### src/rtl/muldiv_iter.sv
// muldiv_iter: iterative RV32M multiply/divide unit.
//   One radix-2 step per CALC cycle: shift-add multiply (2*DATA_WIDTH-bit
//   product) or restoring shift-subtract divide, DATA_WIDTH cycles per op.
//   Optional macro MULDIV_EARLY_OUT_EN: divide-by-zero and signed overflow
//   (most-negative / -1) finish at acceptance and skip CALC entirely.
// Ports:
//   clk    - single clock, rising edge
//   rst    - synchronous active-high reset, aborts any operation
//   start  - request; accepted in IDLE or DONE only
//   op     - RV32M funct3 (MUL, MULH, MULHSU, MULHU, DIV, DIVU, REM, REMU)
//   a, b   - rs1 / rs2 operands, captured at acceptance
//   result - registered result, held until the next operation completes
//   busy   - high while iterating (CALC)
//   done   - one-cycle pulse in DONE
module muldiv_iter #(
    parameter int DATA_WIDTH = 32
) (
    input  logic                  clk,
    input  logic                  rst,
    input  logic                  start,
    input  logic [2:0]            op,
    input  logic [DATA_WIDTH-1:0] a,
    input  logic [DATA_WIDTH-1:0] b,
    output logic [DATA_WIDTH-1:0] result,
    output logic                  busy,
    output logic                  done
);

    localparam int W  = DATA_WIDTH;
    localparam int CW = $clog2(DATA_WIDTH);

    typedef enum logic [1:0] {
        S_IDLE,
        S_CALC,
        S_DONE
    } state_e;

    typedef enum logic [2:0] {
        OP_MUL    = 3'b000,
        OP_MULH   = 3'b001,
        OP_MULHSU = 3'b010,
        OP_MULHU  = 3'b011,
        OP_DIV    = 3'b100,
        OP_DIVU   = 3'b101,
        OP_REM    = 3'b110,
        OP_REMU   = 3'b111
    } op_e;

    state_e         state, state_next;
    op_e            op_in, op_r;
    logic [CW-1:0]  cnt;
    logic [W-1:0]   mag_a, mag_b;
    logic           neg_q, neg_r, div0;
    logic [W-1:0]   acc_hi, acc_lo;

    logic           accept, last, early;
    logic           sign_a_in, sign_b_in, div0_in;
    logic [W-1:0]   mag_a_in, mag_b_in;

    logic           is_div;
    logic [W:0]     mul_sum, div_shift, div_diff;
    logic           div_ok;
    logic [W-1:0]   next_hi, next_lo;
    logic [2*W-1:0] prod, prod_fix;
    logic [W-1:0]   quot_fix, rem_fix, final_res;

`ifdef MULDIV_EARLY_OUT_EN
    localparam logic [W-1:0] MIN_VAL = {1'b1, {(W-1){1'b0}}};
    logic           ovf_in;
    logic [W-1:0]   special_res;
`endif

    // ---------------- acceptance-side decode ----------------
    always_comb begin
        op_in     = op_e'(op);
        accept    = start && (state == S_IDLE || state == S_DONE);
        sign_a_in = (op_in inside {OP_MULH, OP_MULHSU, OP_DIV, OP_REM}) && a[W-1];
        sign_b_in = (op_in inside {OP_MULH, OP_DIV, OP_REM}) && b[W-1];
        mag_a_in  = sign_a_in ? -a : a;
        mag_b_in  = sign_b_in ? -b : b;
        div0_in   = op[2] && (b == '0);
`ifdef MULDIV_EARLY_OUT_EN
        ovf_in      = (op_in inside {OP_DIV, OP_REM}) && (a == MIN_VAL) && (b == '1);
        early       = div0_in || ovf_in;
        // op[1] separates REM/REMU from DIV/DIVU
        special_res = op[1] ? (div0_in ? a : '0) : (div0_in ? '1 : a);
`else
        early       = 1'b0;
`endif
    end

    // ---------------- one iteration step ----------------
    always_comb begin
        is_div    = op_r inside {OP_DIV, OP_DIVU, OP_REM, OP_REMU};
        last      = (cnt == CW'(W - 1));
        // multiply: acc_lo holds the multiplier, shifted out LSB first
        mul_sum   = {1'b0, acc_hi} + (acc_lo[0] ? {1'b0, mag_a} : '0);
        // divide: acc_hi is the partial remainder, acc_lo dividend/quotient
        div_shift = {acc_hi, acc_lo[W-1]};
        div_diff  = div_shift - {1'b0, mag_b};
        div_ok    = !div_diff[W];
        if (is_div) begin
            next_hi = div_ok ? div_diff[W-1:0] : div_shift[W-1:0];
            next_lo = {acc_lo[W-2:0], div_ok};
        end else begin
            next_hi = mul_sum[W:1];
            next_lo = {mul_sum[0], acc_lo[W-1:1]};
        end
    end

    // ---------------- sign correction and result select ----------------
    // Applied to the final step's combinational values so the result is
    // written on the same edge as the last iteration.
    always_comb begin
        prod     = {next_hi, next_lo};
        prod_fix = neg_q ? -prod : prod;
        quot_fix = div0 ? '1 : (neg_q ? -next_lo : next_lo);
        rem_fix  = div0 ? (neg_r ? -mag_a : mag_a) : (neg_r ? -next_hi : next_hi);
        unique case (op_r)
            OP_MUL:                       final_res = prod_fix[W-1:0];
            OP_MULH, OP_MULHSU, OP_MULHU: final_res = prod_fix[2*W-1:W];
            OP_DIV, OP_DIVU:              final_res = quot_fix;
            default:                      final_res = rem_fix;
        endcase
    end

    // ---------------- FSM ----------------
    always_ff @(posedge clk) begin
        if (rst) state <= S_IDLE;
        else     state <= state_next;
    end

    always_comb begin
        state_next = state;
        unique case (state)
            S_IDLE: if (accept) state_next = early ? S_DONE : S_CALC;
            S_CALC: if (last)   state_next = S_DONE;
            S_DONE: begin
                if (accept) state_next = early ? S_DONE : S_CALC;
                else        state_next = S_IDLE;
            end
            default: state_next = S_IDLE;
        endcase
    end

    always_comb begin
        busy = (state == S_CALC);
        done = (state == S_DONE);
    end

    // ---------------- datapath registers ----------------
    always_ff @(posedge clk) begin
        if (rst) begin
            op_r   <= OP_MUL;
            cnt    <= '0;
            mag_a  <= '0;
            mag_b  <= '0;
            neg_q  <= 1'b0;
            neg_r  <= 1'b0;
            div0   <= 1'b0;
            acc_hi <= '0;
            acc_lo <= '0;
            result <= '0;
        end else if (accept) begin
            op_r   <= op_in;
            cnt    <= '0;
            mag_a  <= mag_a_in;
            mag_b  <= mag_b_in;
            neg_q  <= sign_a_in ^ sign_b_in;
            neg_r  <= sign_a_in;
            div0   <= div0_in;
            acc_hi <= '0;
            acc_lo <= op[2] ? mag_a_in : mag_b_in;
`ifdef MULDIV_EARLY_OUT_EN
            if (early) result <= special_res;
`endif
        end else if (state == S_CALC) begin
            acc_hi <= next_hi;
            acc_lo <= next_lo;
            cnt    <= cnt + CW'(1);
            if (last) result <= final_res;
        end
    end

endmodule

### config.mk
export PLATFORM = asap7
export DESIGN_NAME = muldiv_iter
export DESIGN_NICKNAME = d
export VERILOG_FILES = /design/src/rtl/muldiv_iter.sv
export SDC_FILE = /design/constraint.sdc
export NUM_CORES = 1
export LEC_CHECK = 0
export ABC_AREA = 1
export ABC_CLOCK_PERIOD_IN_PS = 1160
export BUFFER_PORTS_ARGS = -buffer_cell BUFx2_ASAP7_75t_R
export CORE_ASPECT_RATIO = 1.75
export CORE_MARGIN = 2
export CORE_UTILIZATION = 45
export CORNER = WC
export CTS_CLUSTER_SIZE = 28
export DETAILED_ROUTE_END_ITERATION = 7
export PLACE_DENSITY = 0.71
export SLEW_MARGIN = 15
export SYNTH_ARGS = -nofsm -noshare
export SYNTH_HDL_FRONTEND = slang
export SYNTH_SLANG_ARGS = --single-unit
export TNS_END_PERCENT = 5
### constraint.sdc
# times in ps, capacitances in fF
create_clock -name clk -period 1160 [get_ports clk]
set_clock_uncertainty 10 [all_clocks]
set_input_delay 116 -clock clk [delete_from_list [all_inputs] [get_ports clk]]
set_output_delay 116 -clock clk [all_outputs]
set_load 1 [all_outputs]
==> results of run 1 <==
[stage by stage]
step,util [%],area [µm²],instances
floorplan,-,345,3219
global placement,46.2,351,3478
detailed placement,46.2,351,3478
CTS,47.2,359,3510
global route,47.2,359,3510
finish,47.2,359,3510
[cell type report]
cell class	instances	area share, %
Timing Repair Buffer	148	3.12
Tap cell	270	2.19
Clock buffer	25	2.01
Clock inverter	7	0.313
Inverter	449	5.57
Sequential cell	173	14.1
Multi-Input combinational cell	2438	72.7
[path summary, 6_finish.rpt]
path / depth (start not counted) / from / end
hold reg to reg: 1 / cnt[1]$_SDFFE_PP0P_ / cnt[1]$_SDFFE_PP0P_
setup reg to reg: 24 / acc_lo[31]$_SDFFE_PP0P_ / result[26]$_SDFFE_PP0P_
setup / recovery: 24 / acc_lo[31]$_SDFFE_PP0P_ / result[26]$_SDFFE_PP0P_
hold / removal: 2 / op[0] / op_r[0]$_SDFFE_PP0P_
[state kept, by name, indices dropped and copies added (netlist names)]
signal / count
neg_r: 1
cnt: 5
acc_lo: 32
result: 32
mag_b: 32
state: 2
div0: 1
acc_hi: 32
mag_a: 32
op_r: 3
neg_q: 1
[cells by family after synthesis]
group	after synthesis	share of synthesized area (%)
AOI/OAI and AO/OA	1094	35.2
xor gates and xnor gates	194	9.04
adders and majority gates	8	0.368
buffers and inverters	608	9.62
DFF	173	14.6
and+or+nand+nor	1142	31.1
[cell usage after synthesis, types with 37 or more instances]
library cell / n / share of area [%]
OR3x1: 37 / 0.94
AND2x2: 110 / 2.8
NAND2x1: 379 / 9.6
AO22x1: 53 / 2.0
XOR2x2: 153 / 7.1
AND3x1: 70 / 1.8
AOI21x1: 298 / 10
AO21x1: 219 / 5.6
NOR2x1: 406 / 10
BUFx2: 121 / 2.6
DFFHQNx1: 173 / 15
XNOR2x2: 38 / 1.8
OAI21x1: 302 / 10
INVx1: 433 / 5.5
OA21x2: 148 / 4.4
[routing by layer]
metal	part of all wire, %	up-vias
M6	0.017	14
M4	7.6	446
M1	-	10569
M2	25	15701
M7	0.62	-
M5	11	13
M3	55	1975
[cells in the final DEF, fill, tap and decap left out, drive strengths merged]
master,instances
XNOR2,39
OR4,13
AND5,8
NOR2,420
AO22,53
OA21,148
BUF,173
AND2,112
XOR2,155
AO21,219
OR2,11
MAJ,5
OA22,2
NAND3,37
OAI21,302
AO221,15
AOI21,298
NOR3,23
AND4,11
OAI22,16
OR3,37
AOI22,4
AO32,6
OA211,24
DFFHQN,173
AOI211,1
AOI221,6
FA,3
INV,454
OR5,5
NAND2,395
CKINVDC,2
AND3,70
[worst max-delay path: stages (launching register included)]
cell and delay (ps):
DFFHQNx1 100, INVx1 46, NOR2x1 32, FAx1 64
NOR2x1 42, NOR2x1 25, AOI21x1 22, NOR2x1 22
OAI21x1 29, AOI21x1 46, NOR3x2 60, NOR2x2 25
BUFx2 98, NOR2x1 80, INVx1 31, AOI21x1 40
NAND2x1 31, NOR2x1 23, NAND2x1 51, NOR2x1 49
OAI21x1 31, OAI21x1 23, OAI21x1 29, AOI21x1 19
AOI21x1 23
[power breakdown]
| part | switching (mW) | internal [mW] |
|---|---|---|
| logic | 0.276 | 0.158 |
| clock network | 0.0651 | 0.107 |
| registers | 0.0153 | 0.153 |
| total | 0.356 | 0.418 |
==> impl_metrics.toml, run 1 <==
[run_status]
status = "completed"

[worst_setup_path]
r2r_slack_ps = 65
arrival_ps = 1183
cp-start-kind = "flop"
path_class = "reg2reg"
critPathRequiredTime_ps = 1248
cp-end-kind = "flop"
cp_max_fo = 19

[power_and_ir_drop]
cellPowerDensity_nw_per_um2 = 2170
p_leak_nw = 4270
irDropWorstVdd_uv = 1140
power_mw = 0.779

[timing]
worst_pin_slew_ps = 264
max_slew_margin_pct = 17.4
max_freq_ghz = 0.913
fin_crit_ps = 1095
setup-tns-final_ps = 0
hold_viol_final = 0
drv_slew = 0
rsz0062_at_grt = "false"
setup_slack_ps = 65.2
finalCritPeriodShare_pct = 94.4
whs_ps = 26.0
finalSetupViolCount = 0

[routing]
antenna_left = 0
vias = 28718
vias_per_cell = 8.18
wl_m4_um = 890
finalWirelength_um = 11800
drc_errors = 0
wl_m2_um = 2990
drtPass1Iterations = 4
drtIter0Drc = 431
wl_per_cell_um = 3.35
route.m3.wl_um = 6530

[clock_network]
cts_hold_buffers = 0
htreeDepth = 4
cts_root_buffer = "BUFx8"
cts.sinks = 173
clk_latency_ps = 124
cts_buffers = 17
postCtsSetupRepairBufs = 0
clk_path_buf_depth = 2
cts_tree = "done"
post_cts_resized = 0
clk_pin_slew_ps = 21

[yosys]
ys_seq_area_share_pct = 14.6
ys_types = 47
syn_inst = 3219
synthArstFlopShare_pct = 0
ys_seq_elements = 173
syn_area_per_cell_um2 = 0.107
ys_warn_count = 1
netlist_area_um2 = 345
synth_ff_type = "DFFHQNx1"
synth_nets = 3292

[global_routing]
grt_pass1_wl_um = 16300
grt_pass1_vias = 26152
grt_use_m4_pct = 2.30
grt_start_max_net_pins = 62
overflow = 0
m3_usage_pct = 32.3
grt.m2_usage_pct = 21.1
grt_busiest_layer = "M3"
grt_util_all_layers_pct = 13.6

[layout]
fill_cells = 4146
seqCellArea_um2 = 50.5
antennaDiodeCount = 0
multi_input_area_um2 = 261
syn_to_final_growth_pct = 4.15
fin_nets = 3300
drive_above_1_share_pct = 22.6

[place]
io_buffers = 103
place_congestion = 0.714
hpwl_um = 10200
place_worst_setup_slack_ps = 91.7

[floorplanning]
num_rows = 135
dieWidth_um = 24.9
initial_core_util_pct = 45.4
top_level_ports = 104
die_h_um = 40.6
core_um2 = 760
die_area_um2 = 1010

[run]
max-cap-violations = 0

[worst_hold_path]
min_path_type = "in2reg"
No activity file was read; power rests on OpenSTA's default activity.
==> run 2: changes to the inputs <==
CTS_CLUSTER_SIZE = default   (was 28)
MAX_ROUTING_LAYER = M5   (was default)
==> run 2 against run 1 <==
Sequential cell count is the same. Cell area is essentially flat. Wire length grew 0.19%. Sequential share of layout area is essentially flat. Worst setup slack gained 7.9 ps. Critical path depth is the same. Total power shrank 0.18%. Largest cell class unchanged. Utilization is essentially flat.
==> impl_metrics.toml, run 2 (synthesis results as in run 1) <==
[floorplanning]
core_um2 = 760
num_rows = 135
die_h_um = 40.6
initial_core_util_pct = 45.4
dieWidth_um = 24.9
top_level_ports = 104
die_area_um2 = 1010

[worst_setup_path]
path_common_cell = "NOR2x1"
worst_path_max_delay_cell = "DFFHQNx1"
critPathLaunch = "acc_lo[31]$_SDFFE_PP0P_"
r2r-start = "acc_lo[31]$_SDFFE_PP0P_"
rr_worst_depth = 24
arrival_ps = 1164
critPathBufInv = 3
path_delay_family = "simple AND/OR/NAND/NOR gates"
cp-start-kind = "flop"
cp-end-kind = "flop"
max_stage_delay_ps = 101
critPathRequiredTime_ps = 1237
crit_chain = "INVx1 -> NOR2x1 -> FAx1 -> NOR2x1 -> NOR2x1 -> AOI21x1 -> NOR2x1 -> OAI21x1 -> AOI21x1 -> NOR3x1 -> NOR2x2 -> BUFx6f -> BUFx3 -> NOR2x1 -> OAI21x1 -> NOR2x1 -> NAND2x2 -> NOR2x2 -> NAND2x2 -> OAI21x1 -> AND2x2 -> OAI21x1 -> NAND3x1 -> AOI21x1"
cp_max_fo = 14
path_class = "reg2reg"
path_depth = 24

[clock_network]
cts_hold_buffers = 0
clk_pin_slew_ps = 21
postCtsSetupRepairBufs = 0
post_cts_resized = 0
cts.sinks = 173
clk_latency_ps = 123
cts_buffers = 17
cts_tree = "done"
cts_root_buffer = "BUFx8"
htreeDepth = 4
clk_path_buf_depth = 2

[global_routing]
grt_pass1_vias = 25611
grt_util_all_layers_pct = 17.6
overflow = 0
grt_pass1_wl_um = 16300
grt_start_max_net_pins = 62

[routing]
wl_m4_um = 799
vias_per_cell = 8.17
route.m3.wl_um = 6850
antenna_left = 0
finalWirelength_um = 11800
drtIter0Drc = 525
drtPass1Iterations = 4
wl_m2_um = 3140
drc_errors = 0
wl_per_cell_um = 3.36
vias = 28673

[layout]
utilization_pct = 47.3
final_common_cell = "INVx1"
syn_to_final_growth_pct = 4.20
drive_above_1_share_pct = 22.6
antennaDiodeCount = 0
fin_nets = 3301
fin_cells = 3511
fill_cells = 4135
layout_common_cells = "INVx1, NOR2x1, NAND2x1"

[place]
place_congestion = 0.838
hpwl_um = 10200
io_buffers = 103
place_worst_setup_slack_ps = 103
dp.cells = 3479

[timing]
max_freq_ghz = 0.920
finalSetupViolCount = 0
setup-tns-final_ps = 0
hold_viol_final = 0
setup_slack_ps = 73.1
drv_slew = 0
fin_crit_ps = 1087
rsz0062_at_grt = "false"
worst_pin_slew_ps = 259
whs_ps = 25.5
finalCritPeriodShare_pct = 93.7
max_slew_margin_pct = 19.0

[worst_hold_path]
min_path_type = "in2reg"
whs_path_depth = 2
hold_path_startpoint = "op[1]"

[power_and_ir_drop]
intPower_mw = 0.414
irDropWorstVdd_uv = 1240
p_sw_mw = 0.359
clkPwrFrac_pct = 21.8
cellPowerDensity_nw_per_um2 = 2160
swShare_pct = 46.2
power_frac_seq_pct = 21.8
p_comb_share_pct = 56.4
p_leak_nw = 4270

[run_status]
status = "completed"

[run]
max-cap-violations = 0
-- run 2: cell types whose count changed in the layout (fill, tap and decap cells not counted), sizes merged --
cell / change
BUF: -2
CKINVDC: +1
INV: +2
-- run 2: path summary, 6_finish.rpt --
check	to	slack [ps]
worst max register to register	result[19]$_SDFFE_PP0P_	73
worst min register to register	cnt[1]$_SDFFE_PP0P_	82
worst min-delay path	op_r[1]$_SDFFE_PP0P_	25
worst max-delay path	result[19]$_SDFFE_PP0P_	73
-- run 2: cell type report --
type	count	area, µm²	share of cell area [%]
well taps	270	7.87	2.19
clock inverters	10	1.68	0.467
clock buffers	22	6.71	1.87
multi-input cells	2438	261	72.7
flip-flops and latches	173	50.5	14.1
repair buffers	149	11.3	3.15
inverters	449	20.0	5.57
-- run 2: stage by stage --
step,power (mW),cell area [µm²]
global route,0.790,359
global placement,0.600,351
finish,0.777,359
floorplan,0.537,345
CTS,0.767,359
detailed placement,0.601,351
-- run 2: metal layers --
metal	part of all wire, %	up-vias	GRT usage, %
M4	6.8	359	1.49
M1	-	10575	-
M6	0	0	-
M7	0	-	-
M2	27	15804	21.8
M3	58	1935	33.8
M5	8.6	0	7.38
-- run 2: power groups by stage --
stage | Combinational (mW) | Clock [mW] | Sequential [mW]
global placement | 0.426 | 0 | 0.173
CTS | 0.429 | 0.169 | 0.169
finish | 0.439 | 0.169 | 0.169
detailed placement | 0.428 | 0 | 0.173
floorplan | 0.370 | 0 | 0.167
global route | 0.447 | 0.173 | 0.170
==> run 3: changes to the inputs <==
--- a/constraint.sdc
+++ b/constraint.sdc
@@ -4,3 +4,3 @@
 set_input_delay 116 -clock clk [delete_from_list [all_inputs] [get_ports clk]]
 set_output_delay 116 -clock clk [all_outputs]
-set_load 1 [all_outputs]
+set_load 5 [all_outputs]
==> run 3 against run 2 <==
Cell area decreased by 0.51%. Total power decreased by 3.4%. Final cell count is essentially flat. Sequential share of layout area grew 0.072 points. Highest routed layer unchanged. Critical path type unchanged.
==> impl_metrics.toml, run 3 (synthesis results as in run 1) <==
[floorplanning]
die_h_um = 40.6
initial_core_util_pct = 45.4
num_rows = 135
dieWidth_um = 24.9
top_level_ports = 104
die_area_um2 = 1010
core_um2 = 760

[timing]
max_slew_margin_pct = 17.2
whs_ps = 18.8
hold_viol_final = 0
max_freq_ghz = 0.928
finalCritPeriodShare_pct = 92.9
worst_pin_slew_ps = 265
drv_slew = 0
finalSetupViolCount = 0
rsz0062_at_grt = "false"
setup-tns-final_ps = 0
fin_crit_ps = 1077

[clock_network]
post_cts_resized = 0
htreeDepth = 4
cts_tree = "done"
postCtsSetupRepairBufs = 0
cts_root_buffer = "BUFx8"
clk_path_buf_depth = 3
clk_pin_slew_ps = 23
cts_hold_buffers = 0
cts_buffers = 25
cts.sinks = 173
clk_latency_ps = 130

[global_routing]
grt_util_all_layers_pct = 17.6
grt_use_m4_pct = 1.49
m3_usage_pct = 33.1
overflow = 0
grt_start_max_net_pins = 62
grt.m2_usage_pct = 21.5
grt_pass1_wl_um = 16200
grt_pass1_vias = 25853
grt_busiest_layer = "M3"

[worst_setup_path]
path_depth = 24
path_common_cell = "NOR2x1"
worst_path_max_delay_cell = "DFFHQNx1"
rr_worst_depth = 24
critPathBufInv = 3
arrival_ps = 1165
cp-start-kind = "flop"
max_stage_delay_ps = 99
path_class = "reg2reg"
cp_max_fo = 14
crit_chain = "INVx1 -> NOR2x1 -> FAx1 -> NOR2x1 -> NOR2x1 -> AOI21x1 -> NOR2x1 -> OAI21x1 -> AOI21x1 -> NOR3x1 -> NOR2x2 -> BUFx6f -> BUFx3 -> NOR2x1 -> OAI21x1 -> NOR2x1 -> NAND2x2 -> NOR2x2 -> NAND2x2 -> OAI21x1 -> AND2x2 -> OAI21x1 -> NAND3x1 -> AOI21x1"
path_delay_family = "simple AND/OR/NAND/NOR gates"
critPathRequiredTime_ps = 1248
cp-end-kind = "flop"

[power_and_ir_drop]
cellPowerDensity_nw_per_um2 = 2100
swShare_pct = 46.3
power_mw = 0.751
irDropWorstVdd_uv = 864
intPower_mw = 0.399
p_sw_mw = 0.348
p_comb_share_pct = 58.3
power_frac_seq_pct = 22.5
p_leak_nw = 4230
clkPwrFrac_pct = 19.2

[place]
hpwl_um = 10200
place_area_um2 = 351
io_buffers = 103
place_congestion = 0.836

[routing]
vias_per_cell = 8.19
wl_per_cell_um = 3.35
wl_m2_um = 3110
drtPass1Iterations = 5
route.m3.wl_um = 6690
wl_m4_um = 794
antenna_left = 0
vias = 28753
finalWirelength_um = 11800
drtIter0Drc = 444
drc_errors = 0

[run]
max-cap-violations = 0

[layout]
antennaDiodeCount = 0
drive_above_1_share_pct = 22.6
fin_nets = 3309
post-route-cell-area_um2 = 357
layout_common_cells = "INVx1, NOR2x1, NAND2x1"
syn_to_final_growth_pct = 3.68
final_common_cell = "INVx1"

[worst_hold_path]
whs_path_depth = 2
min_path_type = "in2reg"

[run_status]
status = "completed"
-- run 3: cell count changes in the layout (fill, tap and decap cells not counted) --
cell	previous run	this run
BUFx8	1	17
BUFx16f	16	8
BUFx4f	1	4
INVx5	3	0
BUFx24	2	0
CKINVDCx5p33	2	0
INVx6	2	0
BUFx2	136	137
CKINVDCx6p67	1	0
INVx3	4	3
-- run 3: area by class of cell --
type                    count  area (µm²)
clock buffers              32        6.49
clock inverters             1      0.0729
fillers                  4215         402
inverters                 449        20.0
multi-input cells        2438         261
flip-flops and latches    173        50.5
well taps                 270        7.87
repair buffers            149        11.3
-- run 3: power groups by stage --
stage | Clock (mW) | Sequential [mW] | Combinational, mW
4_1_cts | 0.143 | 0.169 | 0.429
2_1_floorplan | 0 | 0.167 | 0.370
3_5_place_dp | 0 | 0.173 | 0.428
5_1_grt | 0.148 | 0.169 | 0.447
6_report | 0.144 | 0.169 | 0.437
3_3_place_gp | 0 | 0.173 | 0.426
-- run 3: worst paths after layout --
kind | start | end | slack (ps)
worst max-delay path | acc_lo[31]$_SDFFE_PP0P_ | result[19]$_SDFFE_PP0P_ | 83
worst min register to register | cnt[1]$_SDFFE_PP0P_ | cnt[1]$_SDFFE_PP0P_ | 81
worst max register to register | acc_lo[31]$_SDFFE_PP0P_ | result[19]$_SDFFE_PP0P_ | 83
worst min-delay path | op[0] | op_r[0]$_SDFFE_PP0P_ | 19
-- run 3: layer usage --
layer  share of wire [%]  up-vias
M2                    26    15852
M7                     0        -
M1                     -    10582
M6                     0        0
M4                   6.7      428
M5                    10        0
M3                    57     1891
-- run 3: per-stage QoR --
step / util, % / setup WS (ps) / std cells
detailed placement: 46.2 / 106 / 3479
finish: 47.0 / 82.7 / 3512
CTS: 47.0 / 103 / 3512
global placement: 46.2 / 121 / 3479
floorplan: - / 261 / 3219
global route: 47.0 / 59.7 / 3512
